## src/rtl/tile_spawner_pkg.sv

```systemverilog
// Shared tetromino types, spawner FSM states and the shape ROM contents.
// Shape masks are 4x4, bit index y*4+x, y=0 is the top row.
package tetris;

   localparam int PT_X_W = 6;
   localparam int PT_Y_W = 7;

   typedef enum logic [2:0] {eNon, eI, eO, eT, eS, eZ, eJ, eL} tile_type_e;

   typedef struct packed {
      logic [PT_X_W-1:0] x_m;
      logic [PT_Y_W-1:0] y_m;
   } point_t;

   typedef struct packed {
      logic [15:0] mask_m;
      logic [1:0]  min_x_m;
      logic [1:0]  max_x_m;
      logic [1:0]  min_y_m;
      logic [1:0]  max_y_m;
   } shape_info_t;

   typedef enum logic [2:0] {eIDLE, eFetch, eCheck, eUpdate, eWaiting, eOver} spawn_state_e;

   // Each angle step rotates clockwise in the 4x4 box: (x,y) -> (3-y,x).
   function automatic shape_info_t shape_word(input logic [4:0] addr);
      shape_info_t s;
      logic [15:0] m;
      logic [15:0] t;
      logic        any;
      case (addr[4:2])
         eI:      m = 16'h00F0;
         eO:      m = 16'h0066;
         eT:      m = 16'h0072;
         eS:      m = 16'h0036;
         eZ:      m = 16'h0063;
         eJ:      m = 16'h0071;
         eL:      m = 16'h0074;
         default: m = 16'h0000;
      endcase
      for (int r = 0; r < 3; r++) begin
         if (r < int'(addr[1:0])) begin
            t = '0;
            for (int y = 0; y < 4; y++)
               for (int x = 0; x < 4; x++)
                  t[x*4 + 3 - y] = m[y*4 + x];
            m = t;
         end
      end
      s.mask_m  = m;
      s.min_x_m = 2'd3;
      s.max_x_m = 2'd0;
      s.min_y_m = 2'd3;
      s.max_y_m = 2'd0;
      any       = 1'b0;
      for (int y = 0; y < 4; y++) begin
         for (int x = 0; x < 4; x++) begin
            if (m[y*4 + x]) begin
               any = 1'b1;
               if (2'(x) < s.min_x_m) s.min_x_m = 2'(x);
               if (2'(x) > s.max_x_m) s.max_x_m = 2'(x);
               if (2'(y) < s.min_y_m) s.min_y_m = 2'(y);
               if (2'(y) > s.max_y_m) s.max_y_m = 2'(y);
            end
         end
      end
      if (!any) begin
         s.min_x_m = 2'd0;
         s.min_y_m = 2'd0;
      end
      return s;
   endfunction

endpackage

```

## src/rtl/tile_spawner_memory_pattern.sv

```systemverilog
// Combinational shape ROM addressed by {tile type, angle}.
module memory_pattern
   import tetris::*;
#(
   parameter int width_p = 24,
   parameter int depth_p = 32
) (
   input  logic [$clog2(depth_p)-1:0] i_addr,
   output logic [width_p-1:0]         o_data
);

   assign o_data = width_p'(shape_word(5'(i_addr)));

endmodule

```

## src/rtl/tile_spawner.sv

```systemverilog
// Pending-tile queue plus the spawn sequencer: pop, place at the spawn point,
// ask for a collision check, then commit or declare game over.
module tile_spawner
   import tetris::*;
#(
   parameter int height_p      = 32,
   parameter int width_p       = 16,
   parameter int queue_depth_p = 4,
   parameter int spawn_x_p     = width_p/2 - 2
) (
   input  logic                               clk_i,
   input  logic                               reset_n_i,
   input  tile_type_e                         tile_type_i,
   input  logic [1:0]                         tile_angle_i,
   input  logic                               v_i,
   output logic                               ready_o,
   output tile_type_e                         preview_type_o,
   output logic                               preview_v_o,
   output logic [$clog2(queue_depth_p+1)-1:0] count_o,
   output logic                               chk_v_o,
   input  logic                               chk_done_i,
   input  logic                               chk_hit_i,
   output tile_type_e                         tile_type_o,
   output logic [1:0]                         tile_angle_o,
   output point_t                             pos_o,
   output logic                               v_o,
   input  logic                               cm_is_ready_i,
   output logic                               done_o,
   output logic                               game_over_o,
   input  logic                               restart_i
);

   localparam int CNT_W = $clog2(queue_depth_p+1);
   localparam int PTR_W = (queue_depth_p > 1) ? $clog2(queue_depth_p) : 1;
   localparam int Y_W   = $clog2(height_p) + 1;

   spawn_state_e      r_state, w_next;
   tile_type_e        r_q_type  [queue_depth_p];
   logic [1:0]        r_q_angle [queue_depth_p];
   logic [PTR_W-1:0]  r_wr_ptr, r_rd_ptr;
   logic [CNT_W-1:0]  r_count;
   tile_type_e        r_tile_type;
   logic [1:0]        r_tile_angle;
   point_t            r_pos;
   logic              w_push, w_pop, w_flush;
   logic [23:0]       w_rom;
   shape_info_t       w_shape;
   logic [Y_W-1:0]    w_spawn_y;
   logic [PT_Y_W-1:0] w_spawn_y_ext;
   logic              w_unused_shape;

   function automatic logic [PTR_W-1:0] inc_ptr(input logic [PTR_W-1:0] p);
      return (p == PTR_W'(queue_depth_p-1)) ? '0 : p + PTR_W'(1);
   endfunction

   assign preview_v_o    = (r_count != '0);
   assign preview_type_o = preview_v_o ? r_q_type[r_rd_ptr] : eNon;
   assign count_o        = r_count;
   assign ready_o        = (r_count < CNT_W'(queue_depth_p)) && (r_state != eOver);
   assign w_push         = v_i && ready_o && (tile_type_i != eNon);
   assign w_flush        = (r_state == eOver) && restart_i;

   always_ff @(posedge clk_i or negedge reset_n_i) begin
      if (!reset_n_i) begin
         r_wr_ptr <= '0;
         r_rd_ptr <= '0;
         r_count  <= '0;
         for (int i = 0; i < queue_depth_p; i++) begin
            r_q_type[i]  <= eNon;
            r_q_angle[i] <= '0;
         end
      end else if (w_flush) begin
         r_wr_ptr <= '0;
         r_rd_ptr <= '0;
         r_count  <= '0;
      end else begin
         if (w_push) begin
            r_q_type[r_wr_ptr]  <= tile_type_i;
            r_q_angle[r_wr_ptr] <= tile_angle_i;
            r_wr_ptr            <= inc_ptr(r_wr_ptr);
         end
         if (w_pop) r_rd_ptr <= inc_ptr(r_rd_ptr);
         case ({w_push, w_pop})
            2'b10:   r_count <= r_count + CNT_W'(1);
            2'b01:   r_count <= r_count - CNT_W'(1);
            default: r_count <= r_count;
         endcase
      end
   end

   always_ff @(posedge clk_i or negedge reset_n_i) begin
      if (!reset_n_i) r_state <= eIDLE;
      else            r_state <= w_next;
   end

   always_comb begin
      w_next = r_state;
      case (r_state)
         eIDLE:    if (preview_v_o && cm_is_ready_i) w_next = eFetch;
         eFetch:   w_next = eCheck;
         eCheck:   if (chk_done_i) w_next = chk_hit_i ? eOver : eUpdate;
         eUpdate:  w_next = eWaiting;
         eWaiting: if (cm_is_ready_i) w_next = eIDLE;
         eOver:    if (restart_i) w_next = eIDLE;
         default:  w_next = eIDLE;
      endcase
   end

   always_comb begin
      w_pop       = 1'b0;
      chk_v_o     = 1'b0;
      v_o         = 1'b0;
      done_o      = 1'b0;
      game_over_o = 1'b0;
      case (r_state)
         eIDLE:    w_pop       = preview_v_o && cm_is_ready_i;
         eCheck:   chk_v_o     = 1'b1;
         eUpdate:  v_o         = 1'b1;
         eWaiting: done_o      = cm_is_ready_i;
         eOver:    game_over_o = 1'b1;
         default:  ;
      endcase
   end

   memory_pattern #(.width_p(24), .depth_p(32)) u_shape_rom (
      .i_addr ({r_tile_type, r_tile_angle}),
      .o_data (w_rom)
   );

   assign w_shape        = shape_info_t'(w_rom);
   assign w_unused_shape = ^{w_shape.mask_m, w_shape.min_x_m, w_shape.max_x_m, w_shape.min_y_m};

   // Spawn row sits fully above the board: -(max_y+1) in board-height arithmetic.
   assign w_spawn_y = ~Y_W'(w_shape.max_y_m);

   always_comb begin
      w_spawn_y_ext          = {PT_Y_W{w_spawn_y[Y_W-1]}};
      w_spawn_y_ext[Y_W-1:0] = w_spawn_y;
   end

   always_ff @(posedge clk_i or negedge reset_n_i) begin
      if (!reset_n_i) begin
         r_tile_type  <= eNon;
         r_tile_angle <= '0;
         r_pos        <= '0;
      end else if (w_flush) begin
         r_tile_type  <= eNon;
      end else if (w_pop) begin
         r_tile_type  <= r_q_type[r_rd_ptr];
         r_tile_angle <= r_q_angle[r_rd_ptr];
      end else if (r_state == eFetch) begin
         r_pos.x_m    <= PT_X_W'(spawn_x_p);
         r_pos.y_m    <= w_spawn_y_ext;
      end
   end

   assign tile_type_o  = r_tile_type;
   assign tile_angle_o = r_tile_angle;
   assign pos_o        = r_pos;

endmodule

```

## config.mk

```make
export PLATFORM = ihp-sg13g2
export DESIGN_NAME = tile_spawner
export DESIGN_NICKNAME = d
export VERILOG_FILES = /design/src/rtl/tile_spawner_pkg.sv /design/src/rtl/tile_spawner_memory_pattern.sv /design/src/rtl/tile_spawner.sv
export SDC_FILE = /design/constraint.sdc
export NUM_CORES = 1
export LEC_CHECK = 0
export BUFFER_PORTS_ARGS = -buffer_cell sg13g2_buf_2
export CAP_MARGIN = 30
export CORE_MARGIN = 30
export CORE_UTILIZATION = 48
export CTS_CLUSTER_DIAMETER = 80
export DETAILED_ROUTE_END_ITERATION = 6
export GPL_TIMING_DRIVEN = 0
export PLACE_DENSITY = 0.74
export SYNTH_ARGS = -nofsm -noshare
export SYNTH_HDL_FRONTEND = slang
export SYNTH_SLANG_ARGS = --single-unit
```

## constraint.sdc

```tcl
create_clock -name clk_i -period 1.43 [get_ports clk_i]
set_clock_uncertainty 0.05 [all_clocks]
set_input_delay 0.286 -clock clk_i [delete_from_list [all_inputs] [get_ports clk_i]]
set_output_delay 0.286 -clock clk_i [all_outputs]
set_load 0.005 [all_outputs]
```

==> flow_summary_export.csv, run 1 <==
group,metric,value,unit
status,status,"finished, final reports clean",
cells_and_area,area_growth_syn_to_layout,18.0,%
routing,drt_iter0_drc,138,
die,die_y,145,um
place,dpl_worst_slack,-0.0313,ns
sta,layout_min_cycle_time,1.33,ns
place,gp_congestion,0.534,
yosys,synth-seq-cells,38,
worst_setup_path,crit_fanout,7,
yosys,yosysTopAreaCellShare,0.532,
clocking,cts_hold_buf,0,
yosys,synth-warning-count,1,
place,post-dp-hpwl,5090,um
routing,firstDrtPassIters,4,
worst_setup_path,cp_cell_sequence,"mux4_1, and2_1, buf_2",
routing,detail_route.wl_per_cell,28.5,um
pwr,p_total,0.00415,W
worst_setup_path,crit_required,1.09,ns
global_routing,antenna_found_initial,0,
die,io_pins,42,
die,start_util,0.496,
worst_setup_path,worst_path_max_delay_cell,"mux4_1",
worst_setup_path,criticalPathCategory,"flop to output port",
routing,wirelength,6610,um
yosys,ys.flop_type,"dfrbpq_1",
yosys,synthCells,170,
hold_path,hp-class,"primary input to flop",
global_routing,grtUsageTotal,0.0434,
routing,ant_nets,0,
global_routing,grt_pass1_vias,1430,
worst_setup_path,crit_family,"multiplexers",
die,fp.dieW,145,um
cells_and_area,nets,244,
yosys,seq_area_frac_synth,0.532,
cells_and_area,drive_above_1_share,0.267,
routing,via_count,1319,
yosys,synth_area_per_cell,20.6,um^2
die,coreArea,7070,um^2
cells_and_area,antennaDiodeCount,0,
clocking,worstSkewPairLatency,0.22,ns
worst_setup_path,cp_num_buf_inv,1,
routing,vias_per_cell,5.69,
place,portBuffers,37,
pwr,p_leak,209,nW
clocking,path_clk_slew,0.04,ns
yosys,syn_area,3500,um^2
worst_setup_path,critPathCaptureType,"output port",
routing,remaining_drc_errors,0,
yosys,yosys.area.top_type,"dfrbpq_1",
die,die_area,21100,um^2
sta,rsz0062_at_grt,"false",
sta,tns,0,ns
clocking,cts_tree,"done",
sta,maxSlewViolCount,0,
yosys,synthDistinctLibCells,28,
clocking,htree_num_levels,3,
die,rows,22,
worst_setup_path,arrival,0.99,ns
pwr,peakVddDrop,7.54,mV
sta,period_share,0.927,
clocking,cts_buffer_depth,2,
worst_setup_path,cpPeakStageDelay,0.31,ns
clocking,cts-root-buf,"buf_4",
sta,fmax,754,MHz
worst_setup_path,cp-start-kind,"flop",
sta,relSlewSlack,0.891,
global_routing,grt_first_pass_wirelength,9920,um
sta,tightest_slew,0.273,ns
yosys,synth_top_cells_by_area,"dfrbpq_1 53%, mux2_1 16%, mux4_1 5.4%",
pwr,powerDensity,1000,nW/um^2
clocking,cts_buffers,9,
die,nWellTaps,0,
sta,setup_ws,0.104,ns
sta,setup_viol,0,
global_routing,grt_max_degree,9,
sta,finalHoldViolations,0,
sta,drv_fanout,0,
clocking,clock-sinks,38,
job,cap_violations,0,
global_routing,overflow,0,
-- synthesized netlist by cell type, types with 4 or more instances --
library cell and count:
nand2b_1 6, a21oi_1 5, nand3_1 4, buf_1 12
mux2_1 30, nor2b_1 6, nor2_1 12, and2_1 4
inv_1 9, nor3_2 4, mux4_1 5, o21ai_1 11
dfrbpq_1 38
-- registers in the layout, indices dropped and copies added (netlist names) --
name / flops
r_rd_ptr: 2
count_o: 3
r_q_type: 12
pos_o: 3
tile_type_o: 3
tile_angle_o: 2
r_wr_ptr: 2
r_state: 3
r_q_angle: 8
-- logic make-up (layout without fill, tap and decap cells) --
group	Yosys count	after routing	share of synthesized area
flip-flops	38	38	0.532
multiplexers	35	35	0.210
AO/OA/AOI/OAI	18	18	0.0487
AND/OR/NAND/NOR	49	49	0.135
XOR/XNOR	4	4	0.0166
other	1	4	0.00207
buffers and inverters	25	84	0.0565
-- final cells by class --
cell class                      instances  area, um^2
Buffer                                 15         142
Clock buffer                            9         131
Clock inverter                          2        10.9
Fill cell                             373        2930
Inverter                                9        49.0
Multi-Input combinational cell        106        1440
Sequential cell                        38        1860
Tie cell                                4        29.0
Timing Repair Buffer                   49         466
-- placed cells by master, fill, tap and decap left out, drive strengths merged --
| cell type | count |
|---|---|
| nand4 | 2 |
| or2 | 1 |
| nand2b | 6 |
| a21oi | 5 |
| nor4 | 1 |
| nor3 | 7 |
| nor2b | 6 |
| nand3 | 4 |
| mux4 | 5 |
| inv | 11 |
| dfrbpq | 38 |
| tielo | 4 |
| a21o | 2 |
| or3 | 2 |
| and2 | 4 |
| xor2 | 1 |
| buf | 73 |
| mux2 | 30 |
| nand3b | 1 |
| nand2 | 2 |
| and4 | 1 |
| o21ai | 11 |
| xnor2 | 3 |
| nor2 | 12 |
-- final timing paths --
kind	start	to	slack, ns	cells after the start
hold reg to reg	r_state[1]	r_state[1]	0.26	2
setup reg to reg	r_state[0]	r_q_type[11]	0.11	9
max in group asynchronous	reset_n_i	pos_o[0]	0.70	3
min in group asynchronous	reset_n_i	pos_o[4]	0.52	3
setup / recovery	r_rd_ptr[0]	preview_type_o[2]	0.10	3
hold / removal	restart_i	r_state[0]	0.17	2
-- metrics by stage --
stage / util / hold slack [ns] / instance area, um^2 / std cells
floorplan: - / 0.236 / 3520 / 173
global placement: 0.546 / 0.258 / 3860 / 210
detailed placement: 0.555 / 0.247 / 3920 / 219
CTS: 0.581 / 0.153 / 4110 / 231
global route: 0.585 / 0.140 / 4130 / 232
finish: 0.585 / 0.168 / 4130 / 232
-- report_power, final --
group	switching, W	internal [W]
sequential	0.000259	0.00212
combinational	0.000495	0.000802
clock	0.000234	0.000234
total	0.000988	0.00316
-- worst reg2reg max path: stages, from the launching register on --
cell	delay, ns
dfrbpq_1	0.18
buf_8	0.08
buf_2	0.10
nand3b_1	0.06
buf_4	0.11
nand4_1	0.11
buf_4	0.12
nor3_2	0.11
buf_8	0.11
mux2_1	0.16
-- layer usage --
layer	GRT usage	vias up	wire length, um
Metal3	0.0726	12	3110
Metal2	0.104	570	3370
Metal1	-	737	-
Metal4	0.000421	0	141
Metal5	0	-	0
-- what timing repair did --
action | in CTS | in global routing
cloned | 0 | 0
resized for setup | 1 | 3
setup buffers | 2 | 1
endpoints found under the setup margin | 10 | 27
pin swaps | 2 | 1
Power figures use the tool's default switching activity.
==> run 2, diff against run 1 <==
- BUFFER_PORTS_ARGS: -buffer_cell sg13g2_buf_2 -> not set
- DONT_BUFFER_PORTS: not set -> 1
- PLACE_DENSITY: 0.74 -> 0.67
- REMOVE_ABC_BUFFERS: not set -> 1
==> run 2 against run 1 <==
Compared with the run above:
- flip-flop and latch count unchanged
- combinational power decreased by 18%
- sequential share of layout area increased by 6.0 points
- register-to-register slack got worse by 0.03 ns
- global-route usage decreased by 0.17 points
- design area decreased by 12%
- wire length decreased by 4.4%
- cell count decreased by 24%
- sequential power increased by 3%
- non-clock buffer count decreased by 55
- clock power increased by 2%
- critical path type is now flop to flop
- largest power group unchanged
- highest routed layer unchanged
==> flow_summary_export.csv, run 2 (synthesis results as in run 1) <==
group,metric,value,unit
status,status,"finished, final reports clean",
cells_and_area,final_cells,177,
cells_and_area,drive_above_1_share,0.136,
job,cap_violations,0,
routing,ant_nets,0,
global_routing,grtUsageTotal,0.0417,
worst_setup_path,ff2ff_path_depth,7,
hold_path,hp-class,"primary input to flop",
routing,firstDrtPassIters,4,
sta,period_share,0.947,
worst_setup_path,crit_cells,7,
die,die_y,145,um
sta,rsz0062_at_grt,"false",
die,io_pins,42,
cells_and_area,largest_reg_flops,12,
clocking,cts_buffer_depth,2,
pwr,p_leak,236,nW
worst_setup_path,criticalPathCategory,"flop to flop",
clocking,path_clk_slew,0.04,ns
global_routing,busiest_layer,"Metal2",
global_routing,grt_first_pass_wirelength,9400,um
worst_setup_path,crit_required,1.49,ns
die,nWellTaps,0,
clocking,htree_num_levels,3,
sta,drv_fanout,0,
clocking,cts_tree,"done",
worst_setup_path,regToRegEndpoint,"count_o[1]",
clocking,cts_buffers,9,
routing,drt_iter0_drc,84,
place,portBuffers,0,
place,dpl.cell_count,160,
cells_and_area,final_common_cell,"dfrbpq_1",
worst_setup_path,cp_num_buf_inv,3,
pwr,peakVddDrop,3.65,mV
cells_and_area,n_fill_cell,380,
routing,detail_route.wl_per_cell,35.7,um
place,post-dp-hpwl,4640,um
worst_setup_path,startpoint,"r_state[0]",
sta,maxSlewViolCount,0,
routing,vias_per_cell,6.90,
clocking,cts_hold_buf,0,
die,fp.dieW,145,um
clocking,worstSkewPairLatency,0.23,ns
worst_setup_path,reg2reg_from,"r_state[0]",
cells_and_area,layout_common_cells,"37 x dfrbpq_1, 30 x mux2_1, 12 x nor2_1",
worst_setup_path,arrival,1.41,ns
sta,tns,0,ns
global_routing,antenna_found_initial,0,
pwr,powerDensity,1090,nW/um^2
worst_setup_path,crit_end,"count_o[1]",
sta,finalHoldViolations,0,
sta,relSlewSlack,0.885,
cells_and_area,area_growth_syn_to_layout,4.09,%
global_routing,grt_pass1_vias,1275,
die,die_area,21100,um^2
sta,layout_min_cycle_time,1.35,ns
cells_and_area,antennaDiodeCount,0,
worst_setup_path,cpPeakStageDelay,0.20,ns
die,coreArea,7070,um^2
worst_setup_path,cp_cell_sequence,"buf_2, nand3b_1, nand4_1, buf_4, buf_1, mux2_1, mux2_1",
worst_setup_path,r2r_slack,0.08,ns
global_routing,overflow,0,
global_routing,metal2_usage,0.100,
worst_setup_path,critPathCaptureType,"flop",
worst_setup_path,worst_path_max_delay_cell,"dfrbpq_1",
sta,fmax,739,MHz
place,gp_congestion,0.510,
routing,via_count,1222,
global_routing,grt_max_degree,39,
worst_setup_path,crit_top_cell,"mux2_1",
cells_and_area,largest-register,"r_q_type",
global_routing,gr-usage-metal3,0.0698,
routing,wirelength,6320,um
routing,remaining_drc_errors,0,
worst_setup_path,crit_family,"buffers and inverters",
cells_and_area,nets,189,
die,rows,22,
sta,setup_viol,0,
clocking,clock-sinks,38,
cells_and_area,reg.largest.list,"r_q_type (12), r_q_angle (8)",
sta,tightest_slew,0.289,ns
global_routing,gr-usage-metal4,0,
worst_setup_path,cp-start-kind,"flop",
worst_setup_path,crit_fanout,8,
die,start_util,0.496,
clocking,cts-root-buf,"buf_4",
-- run 2: cell count changes in the layout (fill, tap and decap cells not counted), sizes merged --
cell,change
buf,-55
-- run 2: how the worst min path moves through the flow --
stage	cells past startpoint	end	from	slack, ns
after CTS	1	r_state[0]	restart_i	0.08
after floorplan	1	r_state[1]	r_state[2]	0.24
after global routing	1	r_state[0]	restart_i	0.07
after detailed placement	1	r_q_type[9]	r_q_type[9]	0.26
final	1	r_state[0]	restart_i	0.09
after global placement	1	r_q_angle[5]	r_q_angle[5]	0.26
-- run 2: timing repair --
action | 4_1_cts | 5_1_grt
endpoints found under the hold margin | 0 | 0
cloned | 0 | 0
pin swaps | 2 | 3
setup buffers | 3 | 3
setup endpoints to repair | 21 | 20
gates resized for setup | 2 | 3
-- run 2: through the flow --
step | setup WS, ns | cell area [um^2] | util | power, W | hold WS, ns
after floorplan | 0.126 | 3370 | - | 0.00321 | 0.236
after global placement | -0.152 | 3370 | 0.478 | 0.00342 | 0.259
after detailed placement | -0.270 | 3400 | 0.481 | 0.00350 | 0.260
after CTS | 0.0195 | 3580 | 0.506 | 0.00399 | 0.0752
after global routing | 0.0177 | 3650 | 0.516 | 0.00418 | 0.0705
final | 0.0760 | 3650 | 0.516 | 0.00398 | 0.0887
-- run 2: layout make-up --
| cell class | count | area [um^2] | share of cell area |
|---|---|---|---|
| multi-input cells | 106 | 1440 | 0.396 |
| inverters | 9 | 49.0 | 0.0134 |
| repair buffers | 9 | 120 | 0.0329 |
| tie cells | 4 | 29.0 | 0.00796 |
| clock buffers | 9 | 131 | 0.0358 |
| clock inverters | 2 | 10.9 | 0.00299 |
| flip-flops and latches | 38 | 1860 | 0.511 |
-- run 2: report_power, final --
| part | switching [W] | internal [W] |
|---|---|---|
| Clock | 0.000243 | 0.000235 |
| Combinational | 0.000413 | 0.000651 |
| Sequential | 0.000315 | 0.00213 |
| Total | 0.000971 | 0.00301 |
-- run 2: per-layer routing --
metal / routed length (um) / part of all wire
Metal2: 3270 / 0.52
Metal3: 2950 / 0.47
Metal5: 0 / 0
Metal4: 107 / 0.017
==> run 3, diff against run 2 <==
--- a/config.mk
+++ b/config.mk
@@ -7,11 +7,13 @@
 export LEC_CHECK = 0
 export CAP_MARGIN = 30
+export CELL_PAD_IN_SITES_DETAIL_PLACEMENT = 2
+export CELL_PAD_IN_SITES_GLOBAL_PLACEMENT = 2
 export CORE_MARGIN = 30
-export CORE_UTILIZATION = 48
+export CORE_UTILIZATION = 42
 export CTS_CLUSTER_DIAMETER = 80
 export DETAILED_ROUTE_END_ITERATION = 6
 export DONT_BUFFER_PORTS = 1
 export GPL_TIMING_DRIVEN = 0
-export PLACE_DENSITY = 0.67
+export PLACE_DENSITY = 0.82
 export REMOVE_ABC_BUFFERS = 1
 export SYNTH_ARGS = -nofsm -noshare
--- a/constraint.sdc
+++ b/constraint.sdc
@@ -3,3 +3,3 @@
 set_input_delay 0.286 -clock clk_i [delete_from_list [all_inputs] [get_ports clk_i]]
 set_output_delay 0.286 -clock clk_i [all_outputs]
-set_load 0.005 [all_outputs]
+set_load 0.02 [all_outputs]
==> run 3 against run 2 <==
Compared with the run above:
- global-route usage rose by 0.25 points
- power rose by 5.4%
- worst hold slack improved by 0.0022 ns
- first-iteration DRC count fell by 18%
- non-clock buffer count rose by 9
- largest cell class unchanged
==> flow_summary_export.csv, run 3 (synthesis results as in run 1) <==
group,metric,value,unit
sta,maxSlewViolCount,0,
global_routing,grt_first_pass_wirelength,11200,um
die,die_y,151,um
global_routing,overflow,0,
worst_setup_path,crit_required,1.49,ns
global_routing,grtUsageTotal,0.0442,
job,cap_violations,0,
worst_setup_path,r2r_slack,0.05,ns
global_routing,antenna_found_initial,0,
global_routing,grt_pass1_vias,1415,
sta,drv_fanout,0,
die,fp.dieW,151,um
cells_and_area,layout_common_cells,"36 x dfrbpq_1, 30 x mux2_1, 13 x buf_4, 12 x nor2_1, 11 x o21ai_1",
cells_and_area,largest_reg_flops,12,
die,io_pins,42,
routing,vias_per_cell,7.02,
sta,setup_viol,0,
clocking,cts-root-buf,"buf_4",
cells_and_area,reg.largest.list,"r_q_type (12), r_q_angle (8)",
clocking,worstSkewPairLatency,0.23,ns
sta,relSlewSlack,0.759,
routing,ant_nets,0,
worst_setup_path,cp-start-kind,"flop",
sta,layout_min_cycle_time,1.38,ns
clocking,htree_num_levels,3,
worst_setup_path,critPathCaptureType,"flop",
clocking,cts_hold_buf,0,
routing,remaining_drc_errors,0,
place,placed_area,3400,um^2
sta,holdWs,0.0908,ns
clocking,clock-sinks,38,
cells_and_area,area_growth_syn_to_layout,6.42,%
die,die_area,22900,um^2
worst_setup_path,arrival,1.44,ns
hold_path,hp-class,"primary input to flop",
die,start_util,0.425,
sta,finalHoldViolations,0,
routing,wirelength,7410,um
cells_and_area,largest-register,"r_q_type",
cells_and_area,seqCellArea,1870,um^2
clocking,cts_buffer_depth,2,
place,portBuffers,0,
sta,tightest_slew,0.605,ns
pwr,p_leak,296,nW
clocking,path_clk_slew,0.04,ns
global_routing,grt_max_degree,39,
clocking,cts_tree,"done",
cells_and_area,drive_above_1_share,0.145,
cells_and_area,n_fill_cell,517,
place,post-dp-hpwl,5330,um
cells_and_area,antennaDiodeCount,0,
cells_and_area,final_common_cell,"dfrbpq_1",
cells_and_area,stdcell_area,3730,um^2
cells_and_area,multi_input_area,1440,um^2
die,nWellTaps,0,
pwr,peakVddDrop,4.24,mV
routing,detail_route.wl_per_cell,39.9,um
sta,period_share,0.963,
routing,drt_iter0_drc,69,
worst_setup_path,criticalPathCategory,"flop to flop",
cells_and_area,nets,198,
status,status,"finished, final reports clean",
pwr,powerDensity,1130,nW/um^2
routing,firstDrtPassIters,4,
routing,via_count,1306,
worst_setup_path,crit_fanout,8,
place,gp_congestion,0.491,
sta,fmax,726,MHz
die,rows,24,
die,coreArea,8230,um^2
clocking,cts_buffers,9,
==> run 3: changes by cell type in the layout (fill, tap and decap cells not counted), sizes merged <==
cell / delta
buf: +9
==> run 3: worst paths after layout <==
kind / startpoint / end / cells after the start
min in group asynchronous: reset_n_i / r_q_type[4] / 0
worst min register to register: r_q_type[5] / r_q_type[5] / 1
worst min-delay path: restart_i / r_state[0] / 1
worst max-delay path: r_state[1] / r_q_angle[4] / 9
max in group asynchronous: reset_n_i / r_rd_ptr[1] / 0
worst max register to register: r_state[1] / r_q_angle[4] / 9
==> run 3: report_power, final <==
group	switching, W	total (W)	internal [W]
logic	0.000521	0.00120	0.000679
registers	0.000393	0.00252	0.00213
clock network	0.000244	0.000479	0.000235
==> run 3: layout make-up <==
type / instances / area share
Tie cell: 4 / 0.00779
Multi-Input combinational cell: 106 / 0.387
Clock inverter: 2 / 0.00292
Sequential cell: 38 / 0.500
Clock buffer: 9 / 0.0351
Inverter: 9 / 0.0141
Timing Repair Buffer: 18 / 0.0526
==> run 3: timing repair <==
item,4_1_cts,5_1_grt
setup endpoints to repair,25,31
setup buffers,10,5
gates resized for setup,4,7
pin swaps,5,4
==> run 3: critical path, stage by stage, from the launching register on <==
cell      delay (ns)
dfrbpq_2        0.20
buf_8           0.08
nand3b_1        0.08
buf_2           0.09
buf_1           0.08
nand4_1         0.12
buf_4           0.11
buf_1           0.09
nor3_2          0.16
mux2_1          0.20
==> run 3: routing by layer <==
layer   routed length [um]  track usage
Metal5                   0            0
Metal4                 148      0.00155
Metal3                2980       0.0629
Metal2                4290        0.119
==> run 3: through the flow <==
step                power [W]  instances  worst slack (ns)  setup TNS [ns]  utilization
floorplan             0.00334        157             0.126               0            -
global placement      0.00358        157            -0.182           -1.79        0.410
detailed placement    0.00368        160            -0.316           -3.60        0.413
CTS                   0.00420        181            0.0143               0        0.445
global route          0.00442        186           -0.0193         -0.0277        0.453
finish                0.00420        186            0.0528               0        0.453
